<file path="config.mk">
export PLATFORM = asap7
export DESIGN_NAME = lsb_priority_enc
export DESIGN_NICKNAME = d
export VERILOG_FILES = /design/src/rtl/lsb_priority_enc.sv
export SDC_FILE = /design/constraint.sdc
export NUM_CORES = 1
export LEC_CHECK = 0
export ABC_CLOCK_PERIOD_IN_PS = 895
export BUFFER_PORTS_ARGS = -buffer_cell BUFx2_ASAP7_75t_R
export CORE_AREA = 1 1 5.1 5.3
export CORNER = TC
export DETAILED_ROUTE_END_ITERATION = 16
export DIE_AREA = 0 0 6.1 6.3
export PLACE_DENSITY = 0.78
export SLEW_MARGIN = 20
export SYNTH_ARGS = -nofsm -noshare
export SYNTH_HDL_FRONTEND = slang
export SYNTH_SLANG_ARGS = --single-unit
</file>
<file path="constraint.sdc">
# times in ps, capacitances in fF
create_clock -name vclk -period 895
set_clock_uncertainty 5 [all_clocks]
set_input_delay 179 -clock vclk [all_inputs]
set_output_delay 179 -clock vclk [all_outputs]
set_load 1 [all_outputs]
</file>
<file path="src/rtl/lsb_priority_enc.sv">
// Lowest-set-bit priority encoder: index of the least significant 1 plus a valid flag.
// Latency: combinational.
// Backpressure: none; index is 0 and valid is 0 for an all-zero mask.
module lsb_priority_enc #(
    parameter int WIDTH = 32,
    parameter int IDX_W = $clog2(WIDTH)
) (
    input  logic [WIDTH-1:0] i_mask,
    output logic [IDX_W-1:0] o_idx,
    output logic             o_vld
);

    // Scan from the MSB down so the lowest set bit is the last one to win.
    always_comb begin
        o_idx = '0;
        o_vld = 1'b0;
        for (int i = WIDTH - 1; i >= 0; i--) begin
            if (i_mask[i]) begin
                o_idx = IDX_W'(i);
                o_vld = 1'b1;
            end
        end
    end

endmodule

</file>
# After elaboration in Yosys (flattened, before gate mapping)
# Index checks and enable logic that the tools add are counted.
word_totals:
  ff_bits: 0
  in_bits: 32
  elab_cells: 64
op_classes:
  n_mux: 64
op_table:
  columns: ["operator", "count"]
  rows:
  - ["$mux 5", 32]
  - ["$mux 1", 32]

# Logic depth before layout (Yosys ltp)
# Gate-level depths: netlist (run 1).
logic_depth:
  ltp_word: 32
  ltp_mapped: 8
  ltp_nobuf: 8

# Least setup slack after synthesis (run 1)
# Ideal clock, no wire load.
synth_timing:
  kind: "input-to-output"
  start: "input port i_mask[30]"
  end: "output port o_idx[0]"
  t_arrival_ps: 389.0
  path_slack_ps: 322.0
  stages: 8
  path_cell_list: "INVx1 -> AO21x1 -> AO21x1 -> AO221x1 -> OA211x2 -> OR5x1 -> OA211x2 -> OA21x2"
synth_via:
  elab_chain_cells: 31
synth_lines:
  columns: ["item", "line_no", "text"]
  rows:
  - ["start, declared", "8", "input logic [WIDTH-1:0] i_mask,"]
  - ["$mux 5 (31 in a row)", "18", "if (i_mask[i]) begin"]
  - ["end, declared", "9", "output logic [IDX_W-1:0] o_idx,"]
# No other way between the ends.

# Worst setup path after layout (run 1)
# Same ends and word-level chain as after synthesis.

==> impl_results.rst, run 1 <==
.. list-table::
   :header-rows: 1

   * - Metric
     - Value
   * - Min-Delay Startpoint
     - i_mask[0]
   * - Total routing usage reported by global routing
     - 0.0530
   * - Post-detailed-placement half-perimeter wirelength
     - about 160 µm
   * - Switching Share
     - 0.474
   * - Share of total power in sequential cells
     - 0
   * - Post-synth design cell area
     - roughly 6.6 µm²
   * - Global route overflow
     - 0
   * - Type of the worst setup path
     - input port to output pin
   * - Total length of routed M3 wires
     - ~75 µm
   * - Capturing element type of the critical path
     - output pin
   * - Max frequency
     - roughly 1.6 GHz
   * - Total internal power
     - ~4.0 µW
   * - Final Hold Vio Count
     - 0
   * - CTS Hold Bufs
     - 0
   * - Share of synthesized area occupied by flip-flops and latches
     - 0
   * - Remaining routing DRC violations
     - 0
   * - Wire length reported by the detailed router
     - 171 µm
   * - Io pins
     - 38
   * - Actual transition at the worst max-transition pin
     - ~27 ps
   * - Count of yosys warnings during synthesis
     - 1
   * - Cells after Synth
     - 76
   * - Drt wl/cell
     - 1.19 µm
   * - Accumulated negative setup slack
     - 0 ps
   * - Hold Crit Class
     - input port to output pin
   * - Data required time at the worst endpoint
     - just over 700 ps
   * - Core area
     - approximately 16 µm²
   * - Power per Cell Area
     - between 700 and 800 nW/µm²
   * - Starting Density
     - 0.405
   * - Library cell contributing the largest single delay on the critical path
     - OR5x1
   * - Detailed-routing wirelength on M2
     - 59 µm
   * - Number of DRC violations after detailed-routing iteration 0
     - 14
   * - Worst Path Arrival
     - 430 ps
   * - Worst-case vdd ir drop
     - between 0.15 and 0.2 mV
   * - Outcome
     - finished, final reports clean
   * - Routed Antenna Nets
     - 0
   * - Die outline height
     - about 6.3 µm
   * - Post-CTS setup repair buffer count
     - 0
   * - Net total in the final layout
     - between 100 and 150
   * - Die ar.
     - 38.4 µm²
   * - Setup Viol. Count Final
     - 0
   * - First-pass GRT wire length
     - ~290 µm
   * - Count of input and output buffers
     - 38
   * - Sort of element at the start of the critical path
     - input port
   * - Share of total power in combinational logic
     - 1.000
   * - Via density per instance
     - around 5.3
   * - Post-Place Worst Slack
     - 280 ps
   * - Hold endpoint
     - o_idx[0]
   * - Minimum clock period after layout
     - just over 600 ps
   * - Hold path cells
     - 4
   * - Number of diodes
     - 0
   * - Filler Cells Inserted
     - around 110
   * - Syn Area/Cell
     - between 0.08 and 0.09 µm²
   * - Pin count of the biggest net entering global routing
     - 6
   * - CP Max Fanout
     - 2
   * - Via count of the first global-routing pass
     - slightly below 800
   * - Max_cap viols
     - 0
   * - Chip width
     - 6.10 µm
   * - DRT Pass-1 Iters
     - 3
   * - Reg area
     - 0 µm²
   * - Max Transition Viols Final
     - 0
   * - Fraction of power consumed by the clock network
     - 0
   * - Area growth, synth to finish
     - 54.8%
   * - Lkg Pwr
     - between 0.007 and 0.008 µW
   * - Share of post-route cells with drive strength above 1
     - 0.430
   * - Final worst-path cycle share
     - 0.686
   * - Highest routed metal layer
     - M5
   * - Core Rows
     - 15
   * - Crit-path cells
     - BUFx2 -> INVx1 -> AO21x1 -> AO21x1 -> AO221x1 -> OA211x2 -> OR5x1 -> OA211x2 -> OA21x2 -> BUFx2
   * - Multi-input combinational cell area
     - between 5 and 6 µm²
   * - Worst stage delay on the critical path
     - 45 ps
   * - Via count of the routed design
     - 765
   * - Number of library cell types mapped by synthesis
     - 14
   * - Resize count post-CTS
     - 0
   * - Switching Power
     - around 3.7 µW
   * - Net count of the mapped netlist
     - between 100 and 150
   * - M4 routed wirelength
     - 28 µm
   * - Worst-case headroom to the max-slew limit
     - 0.916
   * - Least setup slack across all paths after layout
     - 281 ps
   * - Routability cong.
     - around 0.51
   * - Setup repair after global routing missed its margin
     - no
   * - Number of clock-tree buffers in the layout
     - 0
   * - Sequential cell count
     - 0
cell usage in the layout (no fill, tap or decap), drive strengths merged:
cell type  synthesis  layout
NOR2              13      13
INV               17      17
AOI21              7       7
OR3               10      10
AND3               1       1
OR4                4       4
OR5                3       3
AO221              1       1
OA211              3       3
OA21               3       3
OR2                5       5
AOI211             2       2
BUF                0      38
AO21               7       7
power by group through the flow:
stage,sequential [µW],clock [µW],combinational [µW]
finish,0,0,7.71
global placement,0,0,7.65
CTS,0,0,7.73
floorplan,0,0,3.30
global route,0,0,8.09
detailed placement,0,0,7.71
metal layers:
layer / track usage / vias to the layer above
M1: - / 345
M2: 0.101 / 365
M3: 0.107 / 47
M4: 0.0378 / 8
M5: 0.0141 / 0
M6: 0 / 0
M7: 0 / -
synthesized netlist by cell type:
cell type,instances,share of area
OA211x2,3,0.053
OR2x4,1,0.018
NOR2x1,13,0.17
OR4x1,4,0.061
AOI211x1,2,0.053
OR2x2,4,0.053
INVx1,17,0.11
OR3x1,10,0.13
OR5x1,3,0.053
OA21x2,3,0.046
AO21x1,7,0.092
AO221x1,1,0.022
AND3x1,1,0.013
AOI21x1,7,0.12
worst max-delay path by stage:
stage | from | to | slack, ps | depth (start not counted)
global route | i_mask[30] | o_idx[0] | 275 | 10
CTS | i_mask[30] | o_idx[0] | 280 | 10
global placement | i_mask[30] | o_idx[0] | 282 | 10
detailed placement | i_mask[30] | o_idx[0] | 280 | 10
floorplan | i_mask[30] | o_idx[0] | 322 | 8
finish | i_mask[30] | o_idx[0] | 281 | 10
metrics by stage:
| stage | cells | utilization | hold slack, ps | total power, µW | area [µm²] |
|---|---|---|---|---|---|
| floorplan | 76 | - | 372 | 3.30 | 6.65 |
| global placement | 144 | 0.628 | 412 | 7.65 | 10.3 |
| detailed placement | 144 | 0.628 | 412 | 7.71 | 10.3 |
| CTS | 144 | 0.628 | 412 | 7.73 | 10.3 |
| global route | 144 | 0.628 | 415 | 8.09 | 10.3 |
| finish | 144 | 0.628 | 412 | 7.71 | 10.3 |
cells by family (layout without fill, tap and decap cells):
| family | after synthesis | in the layout | synth area share |
|---|---|---|---|
| AO/OA/AOI/OAI | 23 | 23 | 0.388 |
| AND/OR/NAND/NOR | 36 | 36 | 0.500 |
| buffers and inverters | 17 | 55 | 0.112 |
layout make-up:
class / count / area share
timing repair buffer: 38 / 0.269
multi-input combinational: 59 / 0.574
tap: 30 / 0.0850
inverter: 17 / 0.0722
critical path: cells and delay by family:
| family | cells | cell delay [ps] |
|---|---|---|
| compound gates | 6 | 164 |
| simple gates | 1 | 45 |
| buf+inv | 3 | 41 |
Note: power is estimated with default switching activity, not from simulation.
==> run 2: changes to the inputs <==
==> config.mk (replaced) <==
export PLATFORM = asap7
export DESIGN_NAME = lsb_priority_enc
export DESIGN_NICKNAME = d
export VERILOG_FILES = /design/src/rtl/lsb_priority_enc.sv
export SDC_FILE = /design/constraint.sdc
export NUM_CORES = 1
export LEC_CHECK = 0
export ABC_CLOCK_PERIOD_IN_PS = 550
export BUFFER_PORTS_ARGS = -buffer_cell BUFx2_ASAP7_75t_R
export CORE_UTILIZATION = 40
export CORNER = TC
export DETAILED_ROUTE_END_ITERATION = 16
export PLACE_DENSITY = 0.81
export SLEW_MARGIN = 20
export SYNTH_ARGS = -nofsm -noshare
export SYNTH_HDL_FRONTEND = slang
export SYNTH_SLANG_ARGS = --single-unit
==> constraint.sdc (replaced) <==
# times in ps, capacitances in fF
create_clock -name vclk -period 550
set_clock_uncertainty 5 [all_clocks]
set_input_delay 110 -clock vclk [all_inputs]
set_output_delay 110 -clock vclk [all_outputs]
set_load 1 [all_outputs]
==> impl_results.rst, run 2 (synthesized netlist as in run 1, its figures left out) <==
.. list-table::
   :header-rows: 1

   * - Metric
     - Value
   * - Worst-case headroom to the max-slew limit
     - 0.916 (about the same)
   * - Least setup slack across all paths after layout
     - 74.2 ps (-207 ps)
   * - Global route overflow
     - 0 (unchanged)
   * - Lkg Pwr
     - 0.00788 µW (unchanged)
   * - Final non-filler cell area
     - 10.2 µm² (-0.57%)
   * - Type of the worst setup path
     - input port to output pin
   * - Max_cap viols
     - 0 (unchanged)
   * - Data required time at the worst endpoint
     - 435 ps (-276 ps)
   * - Hold path cells
     - 4 (unchanged)
   * - Capturing element type of the critical path
     - output pin
   * - Switching Share
     - 0.473 (-0.000918)
   * - Most common cell after layout, fill and taps aside
     - BUFx2
   * - Library cell contributing the largest single delay on the critical path
     - OR5x1
   * - Chip width
     - 6.08 µm (-0.39%)
   * - Count of input and output buffers
     - 38 (unchanged)
   * - Share of post-route cells with drive strength above 1
     - 0.430 (unchanged)
   * - Min-Delay Startpoint
     - i_mask[0]
   * - Area growth, synth to finish
     - 54.0%
   * - Outcome
     - finished, final reports clean
   * - Sequential cell count
     - 0 (unchanged)
   * - Setup repair after global routing missed its margin
     - no
   * - Remaining routing DRC violations
     - 0 (unchanged)
   * - Reg area
     - 0 µm² (unchanged)
   * - Commonest cells after routing, fill and taps aside
     - 38 x BUFx2, 17 x INVx1, 13 x NOR2x1, 10 x OR3x1
   * - Post-detailed-placement half-perimeter wirelength
     - 159 µm (-1.6%)
   * - Setup Viol. Count Final
     - 0 (unchanged)
   * - Via count of the routed design
     - 775 (+1.3%)
   * - Cell family contributing the most delay on the critical path
     - compound AO/OA/AOI/OAI gates
   * - DRT Pass-1 Iters
     - 3 (unchanged)
   * - Power per Cell Area
     - 1220 nW/µm² (+63%)
   * - Pin count of the biggest net entering global routing
     - 6 (unchanged)
   * - Total buffers and inverters traversed by the critical path
     - 3 (unchanged)
   * - Crit-path cells
     - BUFx2 -> INVx1 -> AO21x1 -> AO21x1 -> AO221x1 -> OA211x2 -> OR5x1 -> OA211x2 -> OA21x2 -> BUFx2
   * - Total routing usage reported by global routing
     - 0.0555 (+0.00250)
   * - CP Max Fanout
     - 2 (unchanged)
   * - Routed Antenna Nets
     - 0 (unchanged)
   * - Fin cells
     - 142 (-1.4%)
   * - Sort of element at the start of the critical path
     - input port
   * - Actual transition at the worst max-transition pin
     - 26.7 ps (-0.125 ps)
   * - Drt wl/cell
     - 1.15 µm (-3.3%)
   * - Max Transition Viols Final
     - 0 (unchanged)
   * - Core Rows
     - 14 (-1)
   * - Via count of the first global-routing pass
     - 781 (-0.38%)
   * - Via density per instance
     - 5.46 (+2.7%)
   * - Switching Power
     - 5.92 µW (+62%)
   * - Total internal power
     - 6.58 µW (+63%)
   * - Share of total power in sequential cells
     - 0 (unchanged)
   * - Hold endpoint
     - o_idx[0]
   * - Number of diodes
     - 0 (unchanged)
   * - Final Hold Vio Count
     - 0 (unchanged)
   * - Cell Area, Placed
     - 10.2 µm² (-0.57%)
   * - Die ar.
     - 36.9 µm² (-3.9%)
   * - Accumulated negative setup slack
     - 0 ps (unchanged)
   * - Max frequency
     - around 2.1 GHz
   * - Die outline height
     - 6.08 µm (-3.6%)
   * - Wire length reported by the detailed router
     - 163 µm (-4.7%)
   * - Routability cong.
     - 0.512 (+1.3%)
   * - Worst Path Arrival
     - 361 ps (-69 ps)
   * - Filler Cells Inserted
     - 100 (-4.8%)
   * - Starting Density
     - 0.434 (+0.0289)
   * - Resize count post-CTS
     - 0 (unchanged)
   * - Minimum clock period after layout
     - 476 ps
   * - Worst-case vdd ir drop
     - 0.273 mV (+54%)
   * - Number of placed cells counting well taps
     - 142 (-1.4%)
   * - Io pins
     - 38 (unchanged)
   * - CTS Hold Bufs
     - 0 (unchanged)
   * - Post-CTS setup repair buffer count
     - 0 (unchanged)
   * - Share of total power in combinational logic
     - 1.000 (about the same)
   * - Net total in the final layout
     - 148 (unchanged)
   * - Post-layout util
     - 0.669 (+0.0410)
   * - Worst stage delay on the critical path
     - 45 ps (about the same)
   * - Number of DRC violations after detailed-routing iteration 0
     - 17 (+3)
   * - Hold Crit Class
     - input port to output pin
   * - First-pass GRT wire length
     - 281 µm (-1.7%)
   * - Final worst-path cycle share
     - 0.865
   * - Core area
     - 15.3 µm² (-6.7%)
   * - Post-Place Worst Slack
     - 73.6 ps (-206 ps)
   * - Fraction of power consumed by the clock network
     - 0 (unchanged)
   * - Number of clock-tree buffers in the layout
     - 0 (unchanged)
run 2: cell counts in the layout (fill, tap and decap cells not counted):
Identical to the previous run, type by type.
run 2: power by group through the flow:
stage               Sequential [µW]  Clock [µW]  Combinational [µW]
global route                      0           0                13.2
finish                            0           0                12.5
global placement                  0           0                12.4
floorplan                         0           0                5.36
CTS                               0           0                12.6
detailed placement                0           0                12.5
run 2: worst max-delay path by stage:
stage          startpoint  endpoint  slack, ps  cells past startpoint
3_5_place_dp   i_mask[30]  o_idx[0]         74                     10
4_1_cts        i_mask[30]  o_idx[0]         74                     10
5_1_grt        i_mask[30]  o_idx[0]         69                     10
2_1_floorplan  i_mask[30]  o_idx[0]        115                      8
6_report       i_mask[30]  o_idx[0]         74                     10
3_3_place_gp   i_mask[30]  o_idx[0]         75                     10
run 2: worst min-delay path, delay by kind of cell:
kind	cells	cell delay [ps]
buf+inv	2	35
compound gates	2	24
run 2: final cells by class:
cell class         instances  area (µm²)  share of cell area
repair buffers            38        2.77               0.271
inverters                 17       0.744              0.0726
multi-input cells         59        5.90               0.577
well taps                 28       0.816              0.0798
run 2: per-layer routing:
layer | routed length [µm] | global-route usage
M6 | 0 | 0
M2 | 51 | 0.105
M5 | 5 | 0.00971
M3 | 72 | 0.114
M7 | 0 | 0
M4 | 33 | 0.0413
run 2: per-stage QoR:
stage	hold WS, ps	total power (µW)
3_3_place_gp	274	12.4
3_5_place_dp	274	12.5
5_1_grt	278	13.2
6_report	274	12.5
4_1_cts	274	12.6
2_1_floorplan	234	5.36
